[config.mk]
export PLATFORM = asap7
export DESIGN_NAME = datapath_unit
export DESIGN_NICKNAME = d
export VERILOG_FILES = /design/src/rtl/cpu_pkg.sv /design/src/rtl/regfile_2r1w.sv /design/src/rtl/datapath_unit.sv
export SDC_FILE = /design/constraint.sdc
export NUM_CORES = 1
export LEC_CHECK = 0
export BUFFER_PORTS_ARGS = -buffer_cell BUFx4_ASAP7_75t_R
export CAP_MARGIN = 15
export CORE_ASPECT_RATIO = 0.7
export CORE_MARGIN = 1
export CORE_UTILIZATION = 61
export CORNER = TC
export CTS_BUF_LIST = BUFx8_ASAP7_75t_R
export DETAILED_ROUTE_END_ITERATION = 8
export PLACE_DENSITY_LB_ADDON = 0.15
export SLEW_MARGIN = 10
export SYNTH_ARGS = -nofsm -noshare
export SYNTH_HDL_FRONTEND = slang
export SYNTH_SLANG_ARGS = --single-unit
[constraint.sdc]
# times in ps, capacitances in fF
create_clock -name clk -period 1900 [get_ports clk]
set_clock_uncertainty 10 [all_clocks]
set_input_delay 95 -clock clk [delete_from_list [all_inputs] [get_ports clk]]
set_output_delay 95 -clock clk [all_outputs]
set_load 5 [all_outputs]
[src/rtl/cpu_pkg.sv]
// Shared definitions for the control unit / datapath pair: opcodes, flag
// bit positions and default widths.
package cpu_pkg;

    localparam int DW_DEF = 8;
    localparam int AW_DEF = 6;

    localparam logic [3:0] OP_NOP  = 4'h0;
    localparam logic [3:0] OP_ADD  = 4'h1;
    localparam logic [3:0] OP_SUB  = 4'h2;
    localparam logic [3:0] OP_AND  = 4'h3;
    localparam logic [3:0] OP_OR   = 4'h4;
    localparam logic [3:0] OP_XOR  = 4'h5;
    localparam logic [3:0] OP_SHL  = 4'h6;
    localparam logic [3:0] OP_SHR  = 4'h7;
    localparam logic [3:0] OP_MOV  = 4'h8;
    localparam logic [3:0] OP_LDI  = 4'h9;
    localparam logic [3:0] OP_ADDC = 4'hA;
    localparam logic [3:0] OP_CMP  = 4'hB;
    localparam logic [3:0] OP_MUL  = 4'hC;

    localparam int FLAG_Z = 0;
    localparam int FLAG_C = 1;
    localparam int FLAG_N = 2;

    typedef enum logic {
        ST_IDLE = 1'b0,
        ST_MUL  = 1'b1
    } mul_state_t;

endpackage

[src/rtl/regfile_2r1w.sv]
// 2^AW x DW register file: two operand read ports plus a debug read port,
// one synchronous write port, entry 0 hardwired to zero.
module regfile_2r1w #(
    parameter int DW = 8,
    parameter int AW = 6
) (
    input  logic          clk,
    input  logic          rst,
    input  logic          we,
    input  logic [AW-1:0] waddr,
    input  logic [DW-1:0] wdata,
    input  logic [AW-1:0] raddr_a,
    output logic [DW-1:0] rdata_a,
    input  logic [AW-1:0] raddr_b,
    output logic [DW-1:0] rdata_b,
    input  logic [AW-1:0] raddr_d,
    output logic [DW-1:0] rdata_d
);

    logic [DW-1:0] mem [2**AW];

    always_ff @(posedge clk) begin
        if (rst) begin
            for (int i = 0; i < 2**AW; i++) mem[i] <= '0;
        end else if (we && (waddr != '0)) begin
            mem[waddr] <= wdata;
        end
    end

    assign rdata_a = (raddr_a == '0) ? '0 : mem[raddr_a];
    assign rdata_b = (raddr_b == '0) ? '0 : mem[raddr_b];
    assign rdata_d = (raddr_d == '0) ? '0 : mem[raddr_d];

endmodule

[src/rtl/datapath_unit.sv]
// Execution end of the control-unit interface: operand read with one-deep
// writeback bypass, single-cycle ALU, and a shift-add multiplier that stalls issue.
module datapath_unit
    import cpu_pkg::*;
#(
    parameter int DW = DW_DEF,
    parameter int AW = AW_DEF
) (
    input  logic          clk,
    input  logic          rst,
    input  logic          issue_valid,
    output logic          issue_ready,
    input  logic [AW-1:0] aa,
    input  logic [AW-1:0] ab,
    input  logic [AW-1:0] ad,
    input  logic          wr,
    input  logic [7:0]    inst,
    output logic [2:0]    flags,
    output logic          wb_valid,
    output logic [AW-1:0] wb_addr,
    output logic [DW-1:0] wb_data,
    input  logic [AW-1:0] dbg_addr,
    output logic [DW-1:0] dbg_data
);

    localparam int CW = (DW > 1) ? $clog2(DW) : 1;
    localparam logic [CW-1:0] CNT_LAST = CW'(DW - 1);

    mul_state_t    state, state_nx;
    logic [DW-1:0] rf_a, rf_b, rf_d, op_a, op_b;
    logic [3:0]    opc;
    logic          accept, is_mul;
    logic [DW:0]   sum;
    logic [DW-1:0] res;
    logic          cout, upd, wen;
    logic [2:0]    fl_alu, fl_mul;
    logic [DW-1:0] m_cand, m_plier, m_acc, acc_nx;
    logic [CW-1:0] m_cnt;
    logic [AW-1:0] m_ad;
    logic          m_wr;

    regfile_2r1w #(.DW(DW), .AW(AW)) u_rf (
        .clk     (clk),
        .rst     (rst),
        .we      (wb_valid),
        .waddr   (wb_addr),
        .wdata   (wb_data),
        .raddr_a (aa),
        .rdata_a (rf_a),
        .raddr_b (ab),
        .rdata_b (rf_b),
        .raddr_d (dbg_addr),
        .rdata_d (rf_d)
    );

    // The WB entry is not yet in the register file; r0 is never forwarded.
    assign op_a     = (wb_valid && (wb_addr == aa) && (aa != '0)) ? wb_data : rf_a;
    assign op_b     = (wb_valid && (wb_addr == ab) && (ab != '0)) ? wb_data : rf_b;
    assign dbg_data = (wb_valid && (wb_addr == dbg_addr) && (dbg_addr != '0)) ? wb_data : rf_d;

    assign opc         = inst[7:4];
    assign issue_ready = (state == ST_IDLE);
    assign accept      = issue_valid && issue_ready;
    assign is_mul      = (opc == OP_MUL);

    always_comb begin
        sum  = '0;
        res  = '0;
        cout = 1'b0;
        upd  = 1'b1;
        wen  = wr;
        case (opc)
            OP_ADD:  begin sum = {1'b0, op_a} + {1'b0, op_b}; res = sum[DW-1:0]; cout = sum[DW]; end
            OP_ADDC: begin
                sum  = {1'b0, op_a} + {1'b0, op_b} + {{DW{1'b0}}, flags[FLAG_C]};
                res  = sum[DW-1:0];
                cout = sum[DW];
            end
            OP_SUB, OP_CMP: begin
                sum  = {1'b0, op_a} - {1'b0, op_b};
                res  = sum[DW-1:0];
                cout = sum[DW];
                wen  = wr && (opc == OP_SUB);
            end
            OP_AND:  res = op_a & op_b;
            OP_OR:   res = op_a | op_b;
            OP_XOR:  res = op_a ^ op_b;
            OP_SHL:  begin res = {op_a[DW-2:0], 1'b0}; cout = op_a[DW-1]; end
            OP_SHR:  begin res = {1'b0, op_a[DW-1:1]}; cout = op_a[0]; end
            OP_MOV:  res = op_a;
            OP_LDI:  res = {{(DW-4){1'b0}}, inst[3:0]};
            default: begin upd = 1'b0; wen = 1'b0; end
        endcase
        fl_alu         = '0;
        fl_alu[FLAG_N] = res[DW-1];
        fl_alu[FLAG_C] = cout;
        fl_alu[FLAG_Z] = (res == '0);
    end

    assign acc_nx = m_acc + (m_plier[0] ? m_cand : '0);

    always_comb begin
        fl_mul         = '0;
        fl_mul[FLAG_N] = acc_nx[DW-1];
        fl_mul[FLAG_Z] = (acc_nx == '0);
    end

    always_ff @(posedge clk) begin
        if (rst) state <= ST_IDLE;
        else     state <= state_nx;
    end

    always_comb begin
        state_nx = state;
        case (state)
            ST_IDLE: if (accept && is_mul) state_nx = ST_MUL;
            ST_MUL:  if (m_cnt == '0)      state_nx = ST_IDLE;
            default: state_nx = ST_IDLE;
        endcase
    end

    always_ff @(posedge clk) begin
        if (rst) begin
            flags    <= '0;
            wb_valid <= 1'b0;
            wb_addr  <= '0;
            wb_data  <= '0;
            m_cand   <= '0;
            m_plier  <= '0;
            m_acc    <= '0;
            m_cnt    <= '0;
            m_ad     <= '0;
            m_wr     <= 1'b0;
        end else begin
            wb_valid <= 1'b0;
            if (state == ST_IDLE) begin
                if (accept && is_mul) begin
                    m_cand  <= op_a;
                    m_plier <= op_b;
                    m_acc   <= '0;
                    m_cnt   <= CNT_LAST;
                    m_ad    <= ad;
                    m_wr    <= wr;
                end else if (accept) begin
                    if (upd) flags <= fl_alu;
                    if (wen) begin
                        wb_valid <= 1'b1;
                        wb_addr  <= ad;
                        wb_data  <= res;
                    end
                end
            end else begin
                m_acc   <= acc_nx;
                m_cand  <= {m_cand[DW-2:0], 1'b0};
                m_plier <= {1'b0, m_plier[DW-1:1]};
                m_cnt   <= m_cnt - 1'b1;
                if (m_cnt == '0) begin
                    flags <= fl_mul;
                    if (m_wr) begin
                        wb_valid <= 1'b1;
                        wb_addr  <= m_ad;
                        wb_data  <= acc_nx;
                    end
                end
            end
        end
    end

endmodule
==> impl_metrics.yaml, run 1 <==
global_route:
  grt-ovfl-total: 0
  grt_max_degree: 181
  grt_pass1_vias: 42800
  grt_use_total: 0.208
  grt_pass1_wl_microns: 28100
cells_and_area:
  synthToLayoutAreaGrowth_pct: -0.181
  layout-drive-gt1-share: 0.267
  fill_cells: 5287
  diodes: 0
  final_nets: 4917
  fin_area_sq_um: 602
logic_synthesis:
  synth_top_area_frac: 0.269
  synthCells: 5204
  synth_ff_type: "DFFHQNx1"
  synth_area_sq_um: 603
  synth_async_sr_flop_share: 0
  yosysTopAreaCell: "DFFHQNx1"
  syn_nets: 5250
  avgSynthCellArea_sq_um: 0.116
  ys.warnings.count: 1
  synth.area.top_cells: "DFFHQNx1, OA211x2, OR3x1"
  ys_seq_area_frac: 0.269
  ys_ff_latch: 557
  ys_types: 50
setup_path:
  worstPathArrival_ps: 1167
  cp_max_fo: 126
  cp_slowest_cell: "FAx1"
  crit_chain: "BUFx8, BUFx10, BUFx24, BUFx6f, NOR2x1, OA211x2, OR4x1, OA21x2, AO32x1, OR3x1, MAJx2, OA211x2, OA21x2, MAJx2, MAJx2, FAx1, OA21x2, OAI21x1, OR2x2, AOI211x1, AND4x1, OA211x2"
  critPathKind: "input port to flop"
  critPathLaunchType: "input port"
  critical_path_required_ps: 1970
  max_stage_delay_ps: 89
  cp-end-kind: "flop"
placed_design:
  place_area_sq_um: 582
  hpwlAfterDp_microns: 13300
  place.gp.congestion: 0.684
  portBuffers: 62
floorplanning:
  core_area_sq_um: 983
  start_util: 0.614
  row_count: 97
  die_x_microns: 39.6
  die_area_sq_um: 1120
  num_io_pins: 63
  die_h_microns: 28.3
clock_network:
  clk_latency_ps: 98
  clockBufferDepth: 3
  postCtsSetupBuffers: 0
  ctsResizeCount: 0
  clk_pin_slew_worst_paths_ps: 18
  cts_tree: "built"
  cts_sinks: 557
  numCtsBuffers: 67
  cts-root-buf: "BUFx8"
  hold_buffers: 0
  cts_htree_levels: 3
routing:
  drcViolationCount: 0
  viasPerCell: 10.3
  wl_m4_microns: 4670
  via_count: 53000
  drt-total-wl_microns: 20400
  wl_m3_microns: 8590
  wl_m2_microns: 6390
  post_drt_wl_per_cell_microns: 3.95
  drtPass1Iterations: 6
  ant_nets: 0
  drt_iter0_markers: 1957
job:
  drv_cap: 0
pwr:
  p_total_mw: 0.846
  vdd_drop_max_uv: 1060
  powerDensity_nw_per_um2: 1400
  power_leakage_nw: 538
sta:
  setup_violations: 0
  drv_slew: 0
  hold_viol: 0
  rsz0062_at_grt: "no"
  finalCritPeriodShare: 0.577
  period_needed_ps: 1096
  setup_tns_ps: 0
  fmax_mhz: 912
  maxSlewHeadroom: 0.0217
  worst_pin_slew_ps: 313
worst_hold_path:
  min_path_type: "input port to flop"
run_status:
  status: "finished clean"
report_power, final:
group / internal [mW] / switching (mW) / leakage (nW)
combinational: 0.0816 / 0.115 / 393
sequential: 0.350 / 0.00634 / 123
clock: 0.158 / 0.134 / 22.0
stage by stage:
stage          instances  utilization  hold slack, ps  setup slack [ps]
2_1_floorplan       5204            -            46.0              1126
3_3_place_gp        5038        0.592            47.3               869
3_5_place_dp        5038        0.592            47.6               861
4_1_cts             5154        0.609            22.2               968
5_1_grt             5161        0.612            21.5               826
6_report            5161        0.612            27.7               804
worst paths after layout:
check / from / to / slack (ps) / cells past startpoint
setup / recovery: ab[0] / flags[0] / 804 / 22
hold / removal: wr / m_wr / 28 / 2
setup reg to reg: wb_addr[3] / flags[0] / 1071 / 17
hold reg to reg: m_plier[6] / m_plier[5] / 49 / 1
routing by layer:
metal / up-vias / GRT usage / share of wire
M7: - / 0.000699 / 0.00039
M6: 4 / 0.00279 / 0.0041
M5: 76 / 0.0394 / 0.032
M4: 701 / 0.139 / 0.23
M3: 6302 / 0.368 / 0.42
M2: 28100 / 0.480 / 0.31
M1: 17800 / - / -
registers in the layout (all words and copies together), names as in the netlist:
register and cells:
m_ad 6, m_cand 8, m_plier 8, flags 3, m_acc 8, state 1, wb_addr 6, wb_data 8
m_wr 1, m_cnt 3, u_rf.mem 504, wb_valid 1
Yosys cell counts (all sizes together), types with 12 or more instances:
library cell / instances
AND2: 245
AND3: 115
AND4: 37
AO21: 309
AO22: 18
AO221: 31
AO222: 15
AO32: 17
AOI21: 16
AOI211: 33
AOI22: 41
BUF: 520
DFFHQN: 557
INV: 340
NAND2: 594
NOR2: 107
OA21: 90
OA211: 589
OAI21: 529
OR2: 70
OR3: 784
OR4: 27
OR5: 12
XNOR2: 26
XOR2: 17
layout by cell type, fill, tap and decap left out, types with 88 or more instances in the layout:
master	n
OA21x2	90
OAI21x1	529
INVx1	344
AND3x1	115
NOR2x1	107
DFFHQNx1	549
OR3x1	784
AND2x2	244
OA211x2	589
BUFx8	88
AO21x1	309
NAND2x1	594
cell families (layout without fill, tap and decap cells):
kind of cell             count (synthesis)  after routing  share of synthesized area
AND/OR/NAND/NOR                       2001           2001                      0.294
AO/OA/AOI/OAI                         1722           1722                      0.328
buffers and inverters                  860            574                     0.0920
flip-flops                             557            557                      0.269
XOR/XNOR                                43             43                     0.0116
adder cells (fa/ha/maj)                 21             21                    0.00578
cell type report:
cell class | instances | area (sq um) | area share
multi-input cells | 3787 | 385 | 0.640
flip-flops and latches | 557 | 163 | 0.270
clock buffers | 87 | 15.2 | 0.0253
repair buffers | 118 | 15.1 | 0.0252
inverters | 340 | 15.1 | 0.0251
well taps | 243 | 7.09 | 0.0118
clock inverters | 29 | 1.56 | 0.00259
critical path: cells and delay by family:
family	cells	cell delay, ps
AO/OA/AOI/OAI	9	275
buffers and inverters	4	218
adder cells (fa/ha/maj)	4	200
AND/OR/NAND/NOR	5	207
No activity file was read; power rests on OpenSTA's default activity.
==> run 2: changes to the inputs <==
==> constraint.sdc (replaced) <==
# times in ps, capacitances in fF
create_clock -name clk -period 1128 [get_ports clk]
set_clock_uncertainty 10 [all_clocks]
set_input_delay 56.4 -clock clk [delete_from_list [all_inputs] [get_ports clk]]
set_output_delay 56.4 -clock clk [all_outputs]
set_load 5 [all_outputs]
==> run 2 against run 1 <==
Compared with the run above:
- the flow now finishes with violations (max-slew violations)
- register-to-register slack worse by 780 ps
- largest cell class unchanged
- design area barely moved
- combinational power increased by 68%
- highest routed layer unchanged
- critical path depth fell by 1
- clock-buffer cell count decreased by 4
- core utilization hardly changed
- clock power up 67%
- global-route usage is 0.075 points higher
==> impl_metrics.yaml, run 2 (same netlist as run 1, synthesis figures left out) <==
placed_design:
  pre_cts_slack_ps: 158
  place_area_sq_um: 582
  place.gp.congestion: 0.683
  hpwlAfterDp_microns: 13400
  portBuffers: 62
setup_path:
  r2r_end: "flags[0]"
  worstPathArrival_ps: 1003
  rrSetupSlack_ps: 294
  cp-end-kind: "flop"
  cp_max_fo: 115
  critPathLaunch: "aa[0]"
  r2r_cells: 19
  critPathLaunchType: "input port"
  critPathKind: "input port to flop"
  r2r_start: "wb_addr[3]"
  critical_path_required_ps: 1202
routing:
  drcViolationCount: 0
  viasPerCell: 10.2
  ant_nets: 0
  drt_iter0_markers: 1818
  drt-total-wl_microns: 20400
  drtPass1Iterations: 6
  post_drt_wl_per_cell_microns: 3.94
  via_count: 52700
cells_and_area:
  final_cell_mix: "OR3x1, NAND2x1, OA211x2"
  final_common_cell: "OR3x1"
  diodes: 0
  synthToLayoutAreaGrowth_pct: -0.162
  fin_area_sq_um: 602
  layout-drive-gt1-share: 0.269
  final_nets: 4929
  largest_reg_flops: 504
  regMostFlops: "u_rf.mem"
clock_network:
  cts-root-buf: "BUFx8"
  cts_htree_levels: 3
  clockBufferDepth: 3
  cts_sinks: 557
  clk_latency_ps: 100
  ctsResizeCount: 0
  numCtsBuffers: 68
  cts_tree: "built"
  clk_pin_slew_worst_paths_ps: 15
floorplanning:
  die_area_sq_um: 1120
  row_count: 97
  die_x_microns: 39.6
  die_h_microns: 28.3
  start_util: 0.614
  core_area_sq_um: 983
  num_io_pins: 63
pwr:
  vdd_drop_max_uv: 2020
  power_leakage_nw: 537
  powerDensity_nw_per_um2: 2360
worst_hold_path:
  min_to: "m_ad[3]"
  hold_path.startpoint: "ad[3]"
  min_path_type: "input port to flop"
  min_path_cells: 3
global_route:
  grt_use_total: 0.209
  grt-ovfl-total: 0
  grt_pass1_wl_microns: 28200
  grt_max_degree: 168
  grt_pass1_vias: 43000
sta:
  layout_setup_ws_ps: 199
  fmax_mhz: 1080
  drv_slew: 49
  setup_violations: 0
  hold_viol: 0
  rsz0062_at_grt: "no"
  worst_pin_slew_ps: 363
  finalCritPeriodShare: 0.824
  period_needed_ps: 929
  maxSlewHeadroom: -0.134
  setup_tns_ps: 0
job:
  drv_cap: 0
run_status:
  violations: "max-slew violations"
  status: "complete, but fails checks"
[run 2: worst max-delay path, cell delays in order]
cell	delay (ps)
BUFx10	25
BUFx6f	73
OA211x2	93
AOI211x1	30
OA22x2	37
OA211x2	28
OAI21x1	12
OAI22x1	37
INVx4	24
MAJx2	38
OA211x2	35
OA21x2	29
MAJx2	30
MAJx2	32
FAx1	92
OA21x2	44
OAI21x1	11
OR2x2	25
AOI211x1	19
AND4x1	33
OA211x2	26
[run 2: through the flow]
step	power [mW]	hold WS (ps)	cells	util
3_3_place_gp	0.934	47.4	5042	0.592
5_1_grt	1.44	0.198	5179	0.613
6_report	1.42	4.72	5179	0.613
3_5_place_dp	0.935	47.6	5042	0.592
4_1_cts	1.40	0.574	5172	0.610
2_1_floorplan	0.888	46.0	5204	-
[run 2: how the worst max path moves through the flow]
stage                    end  slack [ps]  cells past startpoint
global placement    flags[0]         171                     20
global route        flags[0]         229                     20
floorplan           flags[0]         392                     21
detailed placement  flags[0]         158                     20
CTS                 flags[0]         266                     20
finish              flags[0]         199                     21
[run 2: area by class of cell]
type                    instances  area [sq um]
clock buffers                  83          14.5
clock inverters                40          2.29
fillers                      5312           381
inverters                     340          15.1
multi-input cells            3787           385
flip-flops and latches        557           163
well taps                     243          7.09
repair buffers                129          15.2
[run 2: layer usage]
metal	up-vias	wire [microns]	GRT usage
M2	27800	6400	0.479
M7	-	45	0.00410
M4	761	4460	0.135
M5	115	762	0.0446
M6	16	231	0.0150
M1	17800	-	-
M3	6188	8520	0.364
[run 2: report_power, final]
group	leakage, nW	switching [mW]	internal, mW	total (mW)
Sequential	123	0.0102	0.589	0.600
Combinational	392	0.193	0.137	0.331
Clock	21.8	0.231	0.257	0.489
Total	537	0.435	0.984	1.42
[run 2: timing repair]
action	in CTS	in global routing
hold endpoints to repair	11	2
endpoints found under the setup margin	0	0
hold buffers	7	1
setup buffers	0	0
==> run 3: changes to the inputs <==
--- a/config.mk
+++ b/config.mk
@@ -9,7 +9,7 @@
 export CAP_MARGIN = 15
 export CORE_ASPECT_RATIO = 0.7
 export CORE_MARGIN = 1
-export CORE_UTILIZATION = 61
+export CORE_UTILIZATION = 59
 export CORNER = TC
 export CTS_BUF_LIST = BUFx8_ASAP7_75t_R
 export DETAILED_ROUTE_END_ITERATION = 8
==> constraint.sdc (replaced) <==
# times in ps, capacitances in fF
create_clock -name clk -period 850 [get_ports clk]
set_clock_uncertainty 10 [all_clocks]
set_input_delay 42.5 -clock clk [delete_from_list [all_inputs] [get_ports clk]]
set_output_delay 42.5 -clock clk [all_outputs]
set_load 5 [all_outputs]
==> run 3 against run 2 <==
Compared with the run above:
- the flow finishes with violations (max-slew violations, negative setup slack)
- design area is 0.87% higher
- non-clock buffer count is 57 higher
- setup slack worse by 220 ps
- cell count is 1.0% higher
- power is 32% higher
- first-iteration DRC count is 1.4% higher
==> impl_metrics.yaml, run 3 (same netlist as run 1, synthesis figures left out) <==
placed_design:
  place.gp.congestion: 0.689
  place_area_sq_um: 589
  hpwlAfterDp_microns: 14000
  portBuffers: 62
  pre_cts_slack_ps: 43.4
worst_hold_path:
  min_path_type: "input port to flop"
floorplanning:
  die_h_microns: 28.8
  die_area_sq_um: 1160
  start_util: 0.597
  core_area_sq_um: 1010
  num_io_pins: 63
  die_x_microns: 40.2
  row_count: 98
clock_network:
  clockBufferDepth: 3
  cts_tree: "built"
  numCtsBuffers: 66
  postCtsSetupBuffers: 0
  cts-root-buf: "BUFx8"
  clk_pin_slew_worst_paths_ps: 16
  cts_htree_levels: 3
  cts_sinks: 557
  clk_latency_ps: 99
cells_and_area:
  fin_area_sq_um: 607
  layout-drive-gt1-share: 0.277
  diodes: 0
  final_common_cell: "OR3x1"
  largest_reg_flops: 504
  synthToLayoutAreaGrowth_pct: 0.711
  final_cell_mix: "OR3x1, NAND2x1, OA211x2"
  regMostFlops: "u_rf.mem"
  final_nets: 4984
  fill_cells: 5510
pwr:
  p_total_mw: 1.88
  vdd_drop_max_uv: 2850
  power_leakage_nw: 544
  powerDensity_nw_per_um2: 3100
sta:
  hold_viol: 0
  finalCritPeriodShare: 1.02
  hold_slack_ps: 8.30
  maxSlewHeadroom: -0.139
  setup_violations: 4
  layout_setup_ws_ps: -20.4
  drv_slew: 70
  rsz0062_at_grt: "no"
  worst_pin_slew_ps: 365
  fmax_mhz: 1150
  period_needed_ps: 870
global_route:
  grt_max_degree: 152
  grt_pass1_vias: 42800
  grt_use_total: 0.203
  grt-ovfl-total: 0
  grt_pass1_wl_microns: 28300
routing:
  drt-total-wl_microns: 20500
  drtPass1Iterations: 4
  post_drt_wl_per_cell_microns: 3.92
  viasPerCell: 10.1
  via_count: 52900
  drt_iter0_markers: 1844
  ant_nets: 0
  drcViolationCount: 0
run_status:
  violations: "max-slew violations, negative setup slack"
  status: "complete, but fails checks"
setup_path:
  max_stage_delay_ps: 71
  path_delay_family: "buffers and inverters"
  crit_chain: "BUFx4, BUFx24, BUFx24, AND2x2, BUFx6f, AO22x1, OAI21x1, AND4x1, OR3x1, INVx3, FAx1, INVx1, MAJx2, OA21x2, MAJx2, MAJx2, FAx1, INVx1, AO222x2, AO221x1, AOI221x1, AND4x1, OA211x2"
  cp_num_buf_inv: 7
  critical_path_required_ps: 921
  cp_slowest_cell: "AND2x2"
  critPathLaunchType: "input port"
  cp_common_cell: "MAJx2"
  cp_max_fo: 88
  worstPathArrival_ps: 941
  critPathKind: "input port to flop"
  cp-end-kind: "flop"
job:
  drv_cap: 0
run 3: cell types whose count changed in the layout (fill, tap and decap cells not counted), moves of 2 or more:
cell     before  now
BUFx3        40   65
BUFx6f       11   33
BUFx2         8   19
INVx1       348  344
INVx3        16   12
INVx4         2    5
BUFx16f       2    0
INVx2        13   11
run 3: layer usage:
layer,wire (microns),global-route usage,vias up
M1,-,-,17900
M2,6650,0.477,28300
M3,8700,0.358,5956
M4,4190,0.114,676
M5,843,0.0527,59
M6,83,0.00381,4
M7,18,0.00164,-
run 3: metrics by stage:
stage | cells | util | setup TNS, ps
floorplan | 5204 | - | 0
global placement | 5095 | 0.583 | 0
detailed placement | 5095 | 0.583 | 0
CTS | 5230 | 0.600 | 0
global route | 5232 | 0.601 | 0
finish | 5232 | 0.601 | -46.6
run 3: area by class of cell:
type	instances	area, sq um	share of cell area
clock inverter	33	1.97	0.00324
inverter	340	15.1	0.0249
tap	246	7.17	0.0118
sequential	557	163	0.268
multi-input combinational	3787	385	0.634
timing repair buffer	186	20.7	0.0340
clock buffer	83	14.5	0.0239
run 3: what timing repair did:
action | CTS | global route
resized for setup | 0 | 2
endpoints found under the hold margin | 50 | 0
endpoints found under the setup margin | 0 | 3
hold buffers | 19 | 0
run 3: report_power, final:
group,leakage (nW),internal (mW),switching [mW]
logic,400,0.186,0.260
registers,123,0.782,0.0106
clock network,21.6,0.340,0.301
total,544,1.31,0.572
run 3: tightest hold or removal path, cell delays in order:
cell and delay (ps):
BUFx2 15, BUFx4 25, NAND2x1 11, OA211x2 24, AOI211x1 10
run 3: worst paths after layout:
check             cells past startpoint       start          to  slack, ps
setup / recovery                     23       ab[1]    flags[0]        -20
hold / removal                        5       ad[5]  wb_addr[5]          8
setup reg to reg                     20    wb_valid    flags[2]         84
hold reg to reg                       1  m_plier[1]  m_plier[0]         48
